===== config.mk =====
export PLATFORM = ihp-sg13g2
export DESIGN_NAME = sipo_rx
export DESIGN_NICKNAME = d
export VERILOG_FILES = /design/src/rtl/sipo_rx.sv
export SDC_FILE = /design/constraint.sdc
export NUM_CORES = 1
export LEC_CHECK = 0
export ABC_AREA = 1
export BUFFER_PORTS_ARGS = -buffer_cell sg13g2_buf_1
export CAP_MARGIN = 25
export CORE_AREA = 20 20 83 86
export CTS_CLUSTER_DIAMETER = 80
export DETAILED_ROUTE_END_ITERATION = 8
export DIE_AREA = 0 0 103 106
export SYNTH_ARGS = -nofsm -noshare
export SYNTH_HDL_FRONTEND = slang
export SYNTH_SLANG_ARGS = --single-unit

===== constraint.sdc =====
create_clock -name clk -period 1.1 [get_ports clk]
set_input_delay 0.22 -clock clk [delete_from_list [all_inputs] [get_ports clk]]
set_output_delay 0.22 -clock clk [all_outputs]
set_load 0.02 [all_outputs]

===== src/rtl/sipo_rx.sv =====
// sipo_rx: serial-in parallel-out receiver.
// Collects a framed serial bitstream into WIDTH-bit words.
// Each finished word is presented on a held parallel output with a
// valid/ready handshake.
// Optional feature macro: SIPO_RX_PARITY_EN. When it is defined, each frame
// carries an even-parity bit after the data bits, and that bit is checked.
module sipo_rx #(
    parameter int WIDTH     = 4,
    parameter bit MSB_FIRST = 1'b1
) (
    input  logic             clk,
    input  logic             rst,
    input  logic             start,
    input  logic             sin,
    input  logic             sin_en,
    output logic [WIDTH-1:0] pout,
    output logic             pout_valid,
    input  logic             pout_ready,
    output logic             busy,
    output logic             overrun,
    output logic             parity_err
);

    localparam int CNT_W = $clog2(WIDTH + 1);

`ifdef SIPO_RX_PARITY_EN
    typedef enum logic [1:0] {
        ST_IDLE   = 2'd0,
        ST_SHIFT  = 2'd1,
        ST_PARITY = 2'd2
    } state_t;
`else
    typedef enum logic [1:0] {
        ST_IDLE  = 2'd0,
        ST_SHIFT = 2'd1
    } state_t;
`endif

    state_t             r_state;
    state_t             w_state_nxt;
    logic [CNT_W-1:0]   r_cnt;
    logic [CNT_W-1:0]   w_cnt_nxt;
    logic [WIDTH-1:0]   r_shift;
    logic [WIDTH-1:0]   w_shift_nxt;
    logic [WIDTH-1:0]   w_shifted;
    logic [WIDTH-1:0]   w_word;
    logic               w_complete;
    logic               w_accept;
`ifdef SIPO_RX_PARITY_EN
    logic               w_perr;
`endif

    // The new bit enters at the end selected by the bit order, so the first bit received finishes at [WIDTH-1] (MSB-first) or at [0] (LSB-first).
    always_comb begin
        if (MSB_FIRST) begin
            w_shifted = {r_shift[WIDTH-2:0], sin};
        end else begin
            w_shifted = {sin, r_shift[WIDTH-1:1]};
        end
    end

    // Next-state logic. It also computes the next count and shift value, and detects a completed word.
    always_comb begin
        w_state_nxt = r_state;
        w_cnt_nxt   = r_cnt;
        w_shift_nxt = r_shift;
        w_complete  = 1'b0;
        w_word      = w_shifted;
`ifdef SIPO_RX_PARITY_EN
        w_perr      = 1'b0;
`endif
        case (r_state)
            ST_IDLE: begin
                // A strobe that arrives with start is not a data bit.
                if (start) begin
                    w_state_nxt = ST_SHIFT;
                    w_cnt_nxt   = '0;
                    w_shift_nxt = '0;
                end
            end
            ST_SHIFT: begin
                if (start) begin
                    // Restart the frame: drop the partial word.
                    w_cnt_nxt   = '0;
                    w_shift_nxt = '0;
                end else if (sin_en) begin
                    w_shift_nxt = w_shifted;
                    if (r_cnt == CNT_W'(WIDTH - 1)) begin
`ifdef SIPO_RX_PARITY_EN
                        w_state_nxt = ST_PARITY;
                        w_cnt_nxt   = CNT_W'(WIDTH);
`else
                        w_complete  = 1'b1;
                        w_state_nxt = ST_IDLE;
                        w_cnt_nxt   = '0;
`endif
                    end else begin
                        w_cnt_nxt = r_cnt + CNT_W'(1);
                    end
                end
            end
`ifdef SIPO_RX_PARITY_EN
            ST_PARITY: begin
                if (start) begin
                    w_state_nxt = ST_SHIFT;
                    w_cnt_nxt   = '0;
                    w_shift_nxt = '0;
                end else if (sin_en) begin
                    // The data bits are already in place, so this strobe carries the parity bit.
                    w_complete  = 1'b1;
                    w_word      = r_shift;
                    w_perr      = ^{r_shift, sin};
                    w_state_nxt = ST_IDLE;
                    w_cnt_nxt   = '0;
                end
            end
`endif
            default: begin
                w_state_nxt = ST_IDLE;
                w_cnt_nxt   = '0;
                w_shift_nxt = '0;
            end
        endcase
    end

    // A completed word may load when the output is empty, or when the held word is taken in the same cycle.
    assign w_accept = !pout_valid || pout_ready;

    // State register.
    always_ff @(posedge clk) begin
        if (rst) begin
            r_state <= ST_IDLE;
        end else begin
            r_state <= w_state_nxt;
        end
    end

    // Bit counter and shift register.
    always_ff @(posedge clk) begin
        if (rst) begin
            r_cnt   <= '0;
            r_shift <= '0;
        end else begin
            r_cnt   <= w_cnt_nxt;
            r_shift <= w_shift_nxt;
        end
    end

    // Output word register: load, drop with sticky overrun, or clear valid on handshake.
    always_ff @(posedge clk) begin
        if (rst) begin
            pout       <= '0;
            pout_valid <= 1'b0;
            overrun    <= 1'b0;
        end else if (w_complete) begin
            if (w_accept) begin
                pout       <= w_word;
                pout_valid <= 1'b1;
            end else begin
                overrun    <= 1'b1;
            end
        end else if (pout_valid && pout_ready) begin
            pout_valid <= 1'b0;
        end
    end

`ifdef SIPO_RX_PARITY_EN
    // Parity status is loaded together with pout, so it always describes the word currently held.
    always_ff @(posedge clk) begin
        if (rst) begin
            parity_err <= 1'b0;
        end else if (w_complete && w_accept) begin
            parity_err <= w_perr;
        end
    end
`else
    assign parity_err = 1'b0;
`endif

    assign busy = (r_state != ST_IDLE);

endmodule

==> results.txt, run 1 <==
capturing element type of the critical path -> flip-flop
fin cells -> 94
H-tree depth reported by CTS -> 1
TritonCTS Sinks -> 13
Layout Utilization -> 0.3457
DRC violations left -> 0
number of DRC violations after detailed-routing iteration 0 -> 25
IO buf count -> 12
Total Routing Usage GR -> 0.02379
Setup TNS Final -> 0 ps
time the worst path needs with I/O delays and setup -> 930.9 ps
total number of nets in the final design -> 101
count of state elements after synthesis -> 13
critical-path maximum fanout -> 8
Die Area -> 10920 um2
transition at the pin with the smallest max-transition slack -> 173.3 ps
global placer's final weighted congestion -> 0.4889
Final Hold Viols -> 0
clock tree from TritonCTS -> done
Max-slew headroom -> 0.9309
power density over cell area -> 631.7 nW/um2
core area -> 3774 um2
fmax -> 1074 MHz
count of vias placed by the detailed router -> 491
GRT overflow -> 0
number of distinct standard cells referenced by the synthesized netlist -> 18
leakage -> 155.1 nW
max-fanout violation count -> 0
path class of the lowest-slack min-delay path -> in2reg
maximum vdd drop -> 0.003301 V
combined area of the multi-input logic cells -> 402.8 um2
top cells by area, synth -> sg13g2_dfrbpq_1 (58%), sg13g2_nand2b_1 (5.7%), sg13g2_nor2_1 (4.6%), sg13g2_nor2b_2 (4.6%), sg13g2_inv_1 (3.9%)
antenna violations before repair -> 0
max-capacitance violation count -> 0
clock latency on the worst-skew pair -> 170 ps
dominant cell by count in the synthesized netlist -> sg13g2_dfrbpq_1
total clock buffers created by CTS -> 3
path type of the worst setup path -> reg2reg
total standard cell area after synthesis -> 1105 um2
Initial Util -> 0.2928
estimated wirelength of the detail-placed design -> 1428 um
total wire length after detailed routing -> 1725 um
post-CTS setup buffers -> 0
count of inserted antenna diode cells -> 0
pin count of the biggest net entering global routing -> 9
Mapped Cells -> 67
fraction of synthesized cell area taken by the top area cell type -> 0.5764
die height -> 106 um
crit start category -> flip-flop
antenna-violating nets left -> 0
total power consumption of the routed design -> 0.8240 mW
biggest area consumer among synthesized cells -> sg13g2_dfrbpq_1
Rows -> 16
clock root buffer master -> sg13g2_buf_2
routed vias/inst -> 5.223
post-route setup slack -> 169.1 ps
number of buffers inserted by hold repair at cts -> 0
run status -> complete, no violations
RSZ-0062 raised after global routing -> false
I/O pins -> 14
first-pass detailed-route iteration total -> 4
Post-Place Worst Slack -> 133.3 ps
fraction of final layout cells with drive strength greater than 1 -> 0.1170
predominant post-synthesis flop cell -> sg13g2_dfrbpq_1
clock-pin slew on the worst setup and hold paths -> 70 ps
most frequent cells after synthesis -> sg13g2_dfrbpq_1 (13), sg13g2_inv_1 (8), sg13g2_nand2b_1 (7), sg13g2_nor2_1 (7), sg13g2_nand2_1 (5)
via count of the first global-routing pass -> 477
CP max stage cell -> sg13g2_dfrbpq_1
average cell area after synthesis -> 16.49 um2
clk_skew -> 6.582 ps
number of max-slew violations in the final report -> 0
CP Cell Sequence -> nand2_2 > nor2_2 > nand3_1 > nand2b_1 > nor2b_2
Placed Instances -> 90
first-pass GRT wire length -> 2793 um
post-CTS resize count -> 0
WL/cell -> 18.35 um
synth warn -> 1
number of setup violations in the final report -> 0
fin crit share -> 0.8463
fill cell total of the finished layout -> 264
width of the die -> 103 um
Tap Cells -> 0
data required time at the worst endpoint -> 1150 ps
Critical Path AT -> 980 ps
area taken by flip-flops and latches -> 636.9 um2
sequential element share of the synthesized area -> 0.5764
area growth from synthesis to layout -> 18.06%
maximum root-to-sink buffer count -> 2
largest stage delay on the critical path -> 240 ps
==> per-stage QoR <==
| step | hold slack, ps | area (um2) |
|---|---|---|
| after floorplan | 265.1 | 1192 |
| after global placement | 282.1 | 1272 |
| after detailed placement | 300.0 | 1272 |
| after CTS | 245.1 | 1305 |
| after global routing | 253.5 | 1305 |
| final | 251.7 | 1305 |
==> routing by layer <==
metal	up-vias	wire length, um	global-route usage
Metal1	265	-	-
Metal2	216	913	0.06667
Metal3	10	796	0.03357
Metal4	0	15	0
Metal5	-	0	0
==> cells in the final DEF (no fill, tap or decap), drive strengths merged, types with 3 or more instances in the layout <==
cell and count:
dfrbpq 13, a21oi 3, nand2b 7, nor3 3, a22oi 3, buf 15
inv 9, nand2 7, nand4 4, nor2 9, tiehi 13, nor2b 5
==> flip-flops by register name (all words and copies together) (netlist names) <==
name / flops
pout: 4
r_cnt: 3
r_shift: 3
overrun: 1
pout_valid: 1
r_state: 1
==> worst max-delay path, delay by kind of cell (launching register included) <==
| kind | cells | cell delay, ps |
|---|---|---|
| AND/OR/NAND/NOR | 5 | 580 |
| flip-flops | 1 | 240 |
==> path summary, 6_finish.rpt <==
path,to,start,slack [ps],cells past startpoint
worst max-delay path,pout[3],r_state[0],170,5
worst min-delay path,r_shift[0],sin,250,3
worst max register to register,pout[3],r_state[0],170,5
worst min register to register,r_cnt[2],r_cnt[2],310,2
==> cell families after synthesis <==
kind of cell,after synthesis,synth area share
buffers and inverters,9,0.04598
DFF,13,0.5764
AOI/OAI and AO/OA,7,0.06230
and+or+nand+nor,36,0.3022
other,2,0.01314
==> final cells by class <==
class                   instances  area share
tie cells                      14     0.07789
clock inverters                 1    0.004172
multi-input cells              43      0.3088
flip-flops and latches         13      0.4882
repair buffers                 12     0.06676
clock buffers                   3     0.02086
inverters                       8     0.03338
==> power breakdown <==
group          switching (mW)  internal [mW]
Combinational          0.0241        0.00986
Sequential            0.00325          0.638
Clock                  0.0911         0.0575
Total                   0.118          0.705
Note: power is estimated with default switching activity, not from simulation.
==> run 2, diff against run 1 <==
Settings changed: ABC_AREA 1 to 0.
Clock period 1.1 ns to 0.8 ns, I/O delays scaled along.
==> run 2 against run 1 <==
The run now ends with negative setup slack unresolved. Worst setup slack worse by 250 ps. Clock power up 39%. Register-to-register slack lost 250 ps. First-iteration DRC count decreased by 32%. Power grew 38%. Sequential share of layout area down 2.6 points. Cell count is 1.1% higher. Core utilization increased by 2.1 points. Global-route usage rose by 0.096 points. Combinational power is 56% higher. Sequential power grew 37%. Critical path depth down 1. Critical path type unchanged. Largest power group unchanged.
==> results.txt, run 2 <==
most frequent standard cell in the layout excluding fill and tap cells -> sg13g2_buf_1
first-pass GRT wire length -> 2923 um
largest registers -> pout x4, r_cnt x3, r_shift x3
number of DRC violations after detailed-routing iteration 0 -> 17
fraction of synthesized cell area taken by the top area cell type -> 0.5764
most frequent cells in the layout -> sg13g2_buf_1 (18), sg13g2_tiehi (13), sg13g2_dfrbpq_1 (12)
clock tree from TritonCTS -> done
count of inserted antenna diode cells -> 0
power density over cell area -> 823.1 nW/um2
critical-path maximum fanout -> 4
worst hold stages -> 3
H-tree depth reported by CTS -> 1
die height -> 106 um
Initial Util -> 0.2928
path type of the worst setup path -> reg2reg
fill cell total of the finished layout -> 252
routed vias/inst -> 4.737
core area -> 3774 um2
data required time at the worst endpoint -> 860 ps
clk_skew -> 6.949 ps
area growth from synthesis to layout -> 25.12%
Critical Path AT -> 930 ps
Tap Cells -> 0
predominant post-synthesis flop cell -> sg13g2_dfrbpq_1
TritonCTS Sinks -> 13
total wire length after detailed routing -> 1742 um
path class of the lowest-slack min-delay path -> in2reg
Post-Place Worst Slack -> -139.3 ps
estimated wirelength of the detail-placed design -> 1460 um
Placed Instances -> 91
maximum vdd drop -> 0.002866 V
antenna-violating nets left -> 0
clock latency on the worst-skew pair -> 170 ps
maximum root-to-sink buffer count -> 2
post-place instance area -> 1343 um2
IO buf count -> 12
via count of the first global-routing pass -> 515
biggest area consumer among synthesized cells -> sg13g2_dfrbpq_1
fraction of final layout cells with drive strength greater than 1 -> 0.1263
post-route setup slack -> -76.48 ps
leakage -> 151.8 nW
register with the highest flop count -> pout
first-pass detailed-route iteration total -> 2
violated checks -> negative setup slack
number of max-slew violations in the final report -> 0
most frequent cells after synthesis -> sg13g2_dfrbpq_1 (13), sg13g2_nor2b_1 (10), sg13g2_a21oi_1 (5)
average cell area after synthesis -> 18.73 um2
number of setup violations in the final report -> 8
total standard cell area after synthesis -> 1105 um2
transition at the pin with the smallest max-transition slack -> 136.9 ps
GRT overflow -> 0
Rows -> 16
fin crit share -> 1.096
Layout Utilization -> 0.3663
synth warn -> 1
Max-slew headroom -> 0.9454
clock-pin slew on the worst setup and hold paths -> 80 ps
sequential element share of the synthesized area -> 0.5764
antenna violations before repair -> 0
post-route design area -> 1383 um2
logic depth of the worst register-to-register path -> 4
width of the die -> 103 um
clock root buffer master -> sg13g2_buf_2
count of state elements after synthesis -> 13
capturing element type of the critical path -> flip-flop
number of distinct standard cells referenced by the synthesized netlist -> 20
Mapped Cells -> 59
top cells by area, synth -> sg13g2_dfrbpq_1 (58%), sg13g2_nor2b_1 (8.2%), sg13g2_mux2_1 (6.6%), sg13g2_a21oi_1 (4.1%), sg13g2_nand3_1 (3.3%)
global placer's final weighted congestion -> 0.4963
Worst Hold Slack -> 186.5 ps
Total Routing Usage GR -> 0.02476
pin count of the biggest net entering global routing -> 8
I/O pins -> 14
Final Hold Viols -> 0
count of vias placed by the detailed router -> 450
max reg flops -> 4
crit start category -> flip-flop
total clock buffers created by CTS -> 3
WL/cell -> 18.34 um
total number of nets in the final design -> 102
RSZ-0062 raised after global routing -> true
run status -> finished, violations left
Die Area -> 10920 um2
max-capacitance violation count -> 0
time the worst path needs with I/O delays and setup -> 876.5 ps
DRC violations left -> 0
fin cells -> 95
max-fanout violation count -> 0
dominant cell by count in the synthesized netlist -> sg13g2_dfrbpq_1
fmax -> 1141 MHz
-- run 2: cell types whose count changed after synthesis, moves of 3 or more --
cell             delta
sg13g2_a22oi_1      -3
sg13g2_inv_1        -6
sg13g2_mux2_1       +4
sg13g2_nand2b_1     -6
sg13g2_nand3_1      +3
sg13g2_nand4_1      -3
sg13g2_nor2_1       -4
sg13g2_nor2b_1      +9
sg13g2_nor2b_2      -4
sg13g2_nor3_1       -3
-- run 2: kinds of logic after synthesis --
family	count (synthesis)	synth area share
xor gates and xnor gates	2	0.02627
DFF	13	0.5764
and+or+nand+nor	28	0.2463
buffers and inverters	4	0.02299
other	2	0.01314
AOI/OAI and AO/OA	6	0.04926
muxes	4	0.06568
-- run 2: worst max-delay path, stage by stage, from the launching register on --
cell,delay [ps]
sg13g2_dfrbpq_2,200
sg13g2_nand4_1,150
sg13g2_nor4_2,110
sg13g2_buf_2,130
sg13g2_mux2_1,160
-- run 2: path summary, 6_finish.rpt --
path / from / slack [ps] / end
worst min-delay path: sin / 190 / r_shift[0]
worst max-delay path: r_state[0] / -80 / pout[1]
worst max register to register: r_state[0] / -80 / pout[1]
worst min register to register: overrun / 300 / overrun
-- run 2: metal layers --
metal / GRT usage / routed length [um] / vias up
Metal4: 0 / 5 / 0
Metal2: 0.06391 / 949 / 185
Metal5: 0 / 0 / -
Metal1: - / - / 263
Metal3: 0.03884 / 787 / 2
-- run 2: cell type report --
type                    instances  area (um2)  share of cell area
clock buffers                   3       27.22             0.01969
clock inverters                 1       5.443            0.003937
inverters                       2       10.89            0.007874
flip-flops and latches         13       638.7              0.4619
repair buffers                 22       166.9              0.1207
multi-input cells              40       431.8              0.3123
tie cells                      14       101.6             0.07349
-- run 2: per-stage QoR --
| step | power (mW) | setup TNS (ps) |
|---|---|---|
| floorplan | 0.9256 | -1007 |
| global placement | 0.9472 | -633.6 |
| detailed placement | 0.9477 | -748.0 |
| CTS | 1.147 | -523.4 |
| global route | 1.174 | -967.9 |
| finish | 1.138 | -446.8 |
-- run 2: where the power goes --
group          total, mW  internal, mW  switching (mW)
clock              0.207        0.0792           0.128
sequential         0.878         0.876         0.00167
combinational     0.0528        0.0173          0.0355
total               1.14         0.973           0.165
-- run 2: what timing repair did --
item                       CTS  global route
hold buffers                 0             0
hold endpoints to repair     0             0
setup endpoints to repair    8            11
pin swaps                    2             0
setup buffers                0             0
resized for setup            1             2
==> run 3, diff against run 2 <==
Settings changed: CORE_AREA 20 20 83 86 to 18 18 81 84, DIE_AREA 0 0 103 106 to 0 0 99 102.
==> run 3 against run 2 <==
The flow still finishes with violations (negative setup slack). Count of clock-buffer cells in the layout unchanged. Worst setup slack got worse by 13 ps. Global-route usage increased by 0.18 points. Clock power about the same. Non-clock buffer count unchanged. Combinational power increased by 11%. Register-to-register slack about the same. Clock skew decreased by 3.9 ps. Worst hold slack got worse by 8.2 ps. Critical path depth unchanged. Wire length decreased by 0.34%. Largest power group unchanged.
==> results.txt, run 3 (same netlist as run 2, synthesis figures left out) <==
max reg flops -> 4
Tap Cells -> 0
leakage -> 165.5 nW
die height -> 102 um
run status -> finished, violations left
area taken by flip-flops and latches -> 638.7 um2
I/O pins -> 14
total clock buffers created by CTS -> 3
fraction of final layout cells with drive strength greater than 1 -> 0.1263
count of inserted antenna diode cells -> 0
clock tree from TritonCTS -> done
clock root buffer master -> sg13g2_buf_2
antenna violations before repair -> 0
RSZ-0062 raised after global routing -> true
combined area of the multi-input logic cells -> 437.3 um2
power density over cell area -> 818.0 nW/um2
IO buf count -> 12
estimated wirelength of the detail-placed design -> 1467 um
capturing element type of the critical path -> flip-flop
fmax -> 1124 MHz
area growth from synthesis to layout -> 26.77%
pin count of the biggest net entering global routing -> 9
Critical Path AT -> 950 ps
count of vias placed by the detailed router -> 431
most frequent standard cell in the layout excluding fill and tap cells -> sg13g2_buf_1
Initial Util -> 0.2756
post-route setup slack -> -89.47 ps
violated checks -> negative setup slack
critical-path maximum fanout -> 4
total number of nets in the final design -> 102
max-capacitance violation count -> 0
Setup TNS Final -> -500.1 ps
data required time at the worst endpoint -> 860 ps
DRC violations left -> 0
Total Routing Usage GR -> 0.02660
antenna-violating nets left -> 0
total wire length after detailed routing -> 1736 um
path type of the worst setup path -> reg2reg
Layout Utilization -> 0.3493
fill cell total of the finished layout -> 272
Worst Hold Slack -> 178.2 ps
clk_skew -> 3.038 ps
most frequent cells in the layout -> sg13g2_buf_1 (19), sg13g2_tiehi (13), sg13g2_dfrbpq_1 (12)
Final Hold Viols -> 0
Die Area -> 10100 um2
TritonCTS Sinks -> 13
number of setup violations in the final report -> 7
global placer's final weighted congestion -> 0.4651
width of the die -> 99 um
core area -> 4010 um2
path class of the lowest-slack min-delay path -> in2reg
maximum root-to-sink buffer count -> 2
number of DRC violations after detailed-routing iteration 0 -> 13
clock latency on the worst-skew pair -> 170 ps
first-pass GRT wire length -> 2851 um
transition at the pin with the smallest max-transition slack -> 148.6 ps
largest registers -> pout x4, r_cnt x3, r_shift x3
clock-pin slew on the worst setup and hold paths -> 70 ps
Max-slew headroom -> 0.9407
Post-Place Worst Slack -> -144.7 ps
first-pass detailed-route iteration total -> 2
number of max-slew violations in the final report -> 0
fin crit share -> 1.112
H-tree depth reported by CTS -> 1
WL/cell -> 18.27 um
maximum vdd drop -> 0.003528 V
register with the highest flop count -> pout
routed vias/inst -> 4.537
time the worst path needs with I/O delays and setup -> 889.5 ps
Rows -> 17
GRT overflow -> 0
via count of the first global-routing pass -> 505
max-fanout violation count -> 0
crit start category -> flip-flop
==> run 3: report_power, final <==
part           total (mW)  internal, mW  switching (mW)
registers           0.879         0.877         0.00198
clock network       0.209        0.0792           0.129
logic              0.0585        0.0219          0.0366
==> run 3: final cells by class <==
type,instances,area share
Clock buffer,3,0.01943
Clock inverter,1,0.003886
Inverter,2,0.007772
Multi-Input combinational cell,40,0.3122
Sequential cell,13,0.4560
Tie cell,14,0.07254
Timing Repair Buffer,22,0.1282
==> run 3: critical path, stage by stage, from the launching register on <==
cell and delay, ps:
sg13g2_dfrbpq_2 210, sg13g2_nand4_1 160, sg13g2_nor4_2 120, sg13g2_buf_2 130
sg13g2_mux2_1 160
==> run 3: what timing repair did <==
action | 4_1_cts | 5_1_grt
hold buffers | 0 | 0
hold endpoints to repair | 0 | 0
cloned | 0 | 0
setup buffers | 0 | 0
setup endpoints to repair | 9 | 9
pin swaps | 2 | 1
resized for setup | 3 | 2
==> run 3: per-stage QoR <==
stage | cells | power (mW) | cell area, um2
2_1_floorplan | 71 | 0.9256 | 1194
3_3_place_gp | 91 | 0.9466 | 1341
3_5_place_dp | 91 | 0.9476 | 1341
4_1_cts | 95 | 1.152 | 1383
5_1_grt | 95 | 1.186 | 1401
6_report | 95 | 1.146 | 1401
==> run 3: final timing paths <==
kind	slack [ps]	to	startpoint	cells past startpoint
min	180	r_shift[0]	sin	3
max reg2reg	-90	pout[3]	r_state[0]	4
min reg2reg	300	overrun	overrun	2
max	-90	pout[3]	r_state[0]	4
==> run 3: layer usage <==
| metal | track usage | wire length (um) | vias up |
|---|---|---|---|
| Metal3 | 0.04459 | 738 | 0 |
| Metal2 | 0.06347 | 998 | 168 |
| Metal1 | - | - | 263 |
| Metal5 | 0 | 0 | - |
| Metal4 | 0 | 0 | 0 |
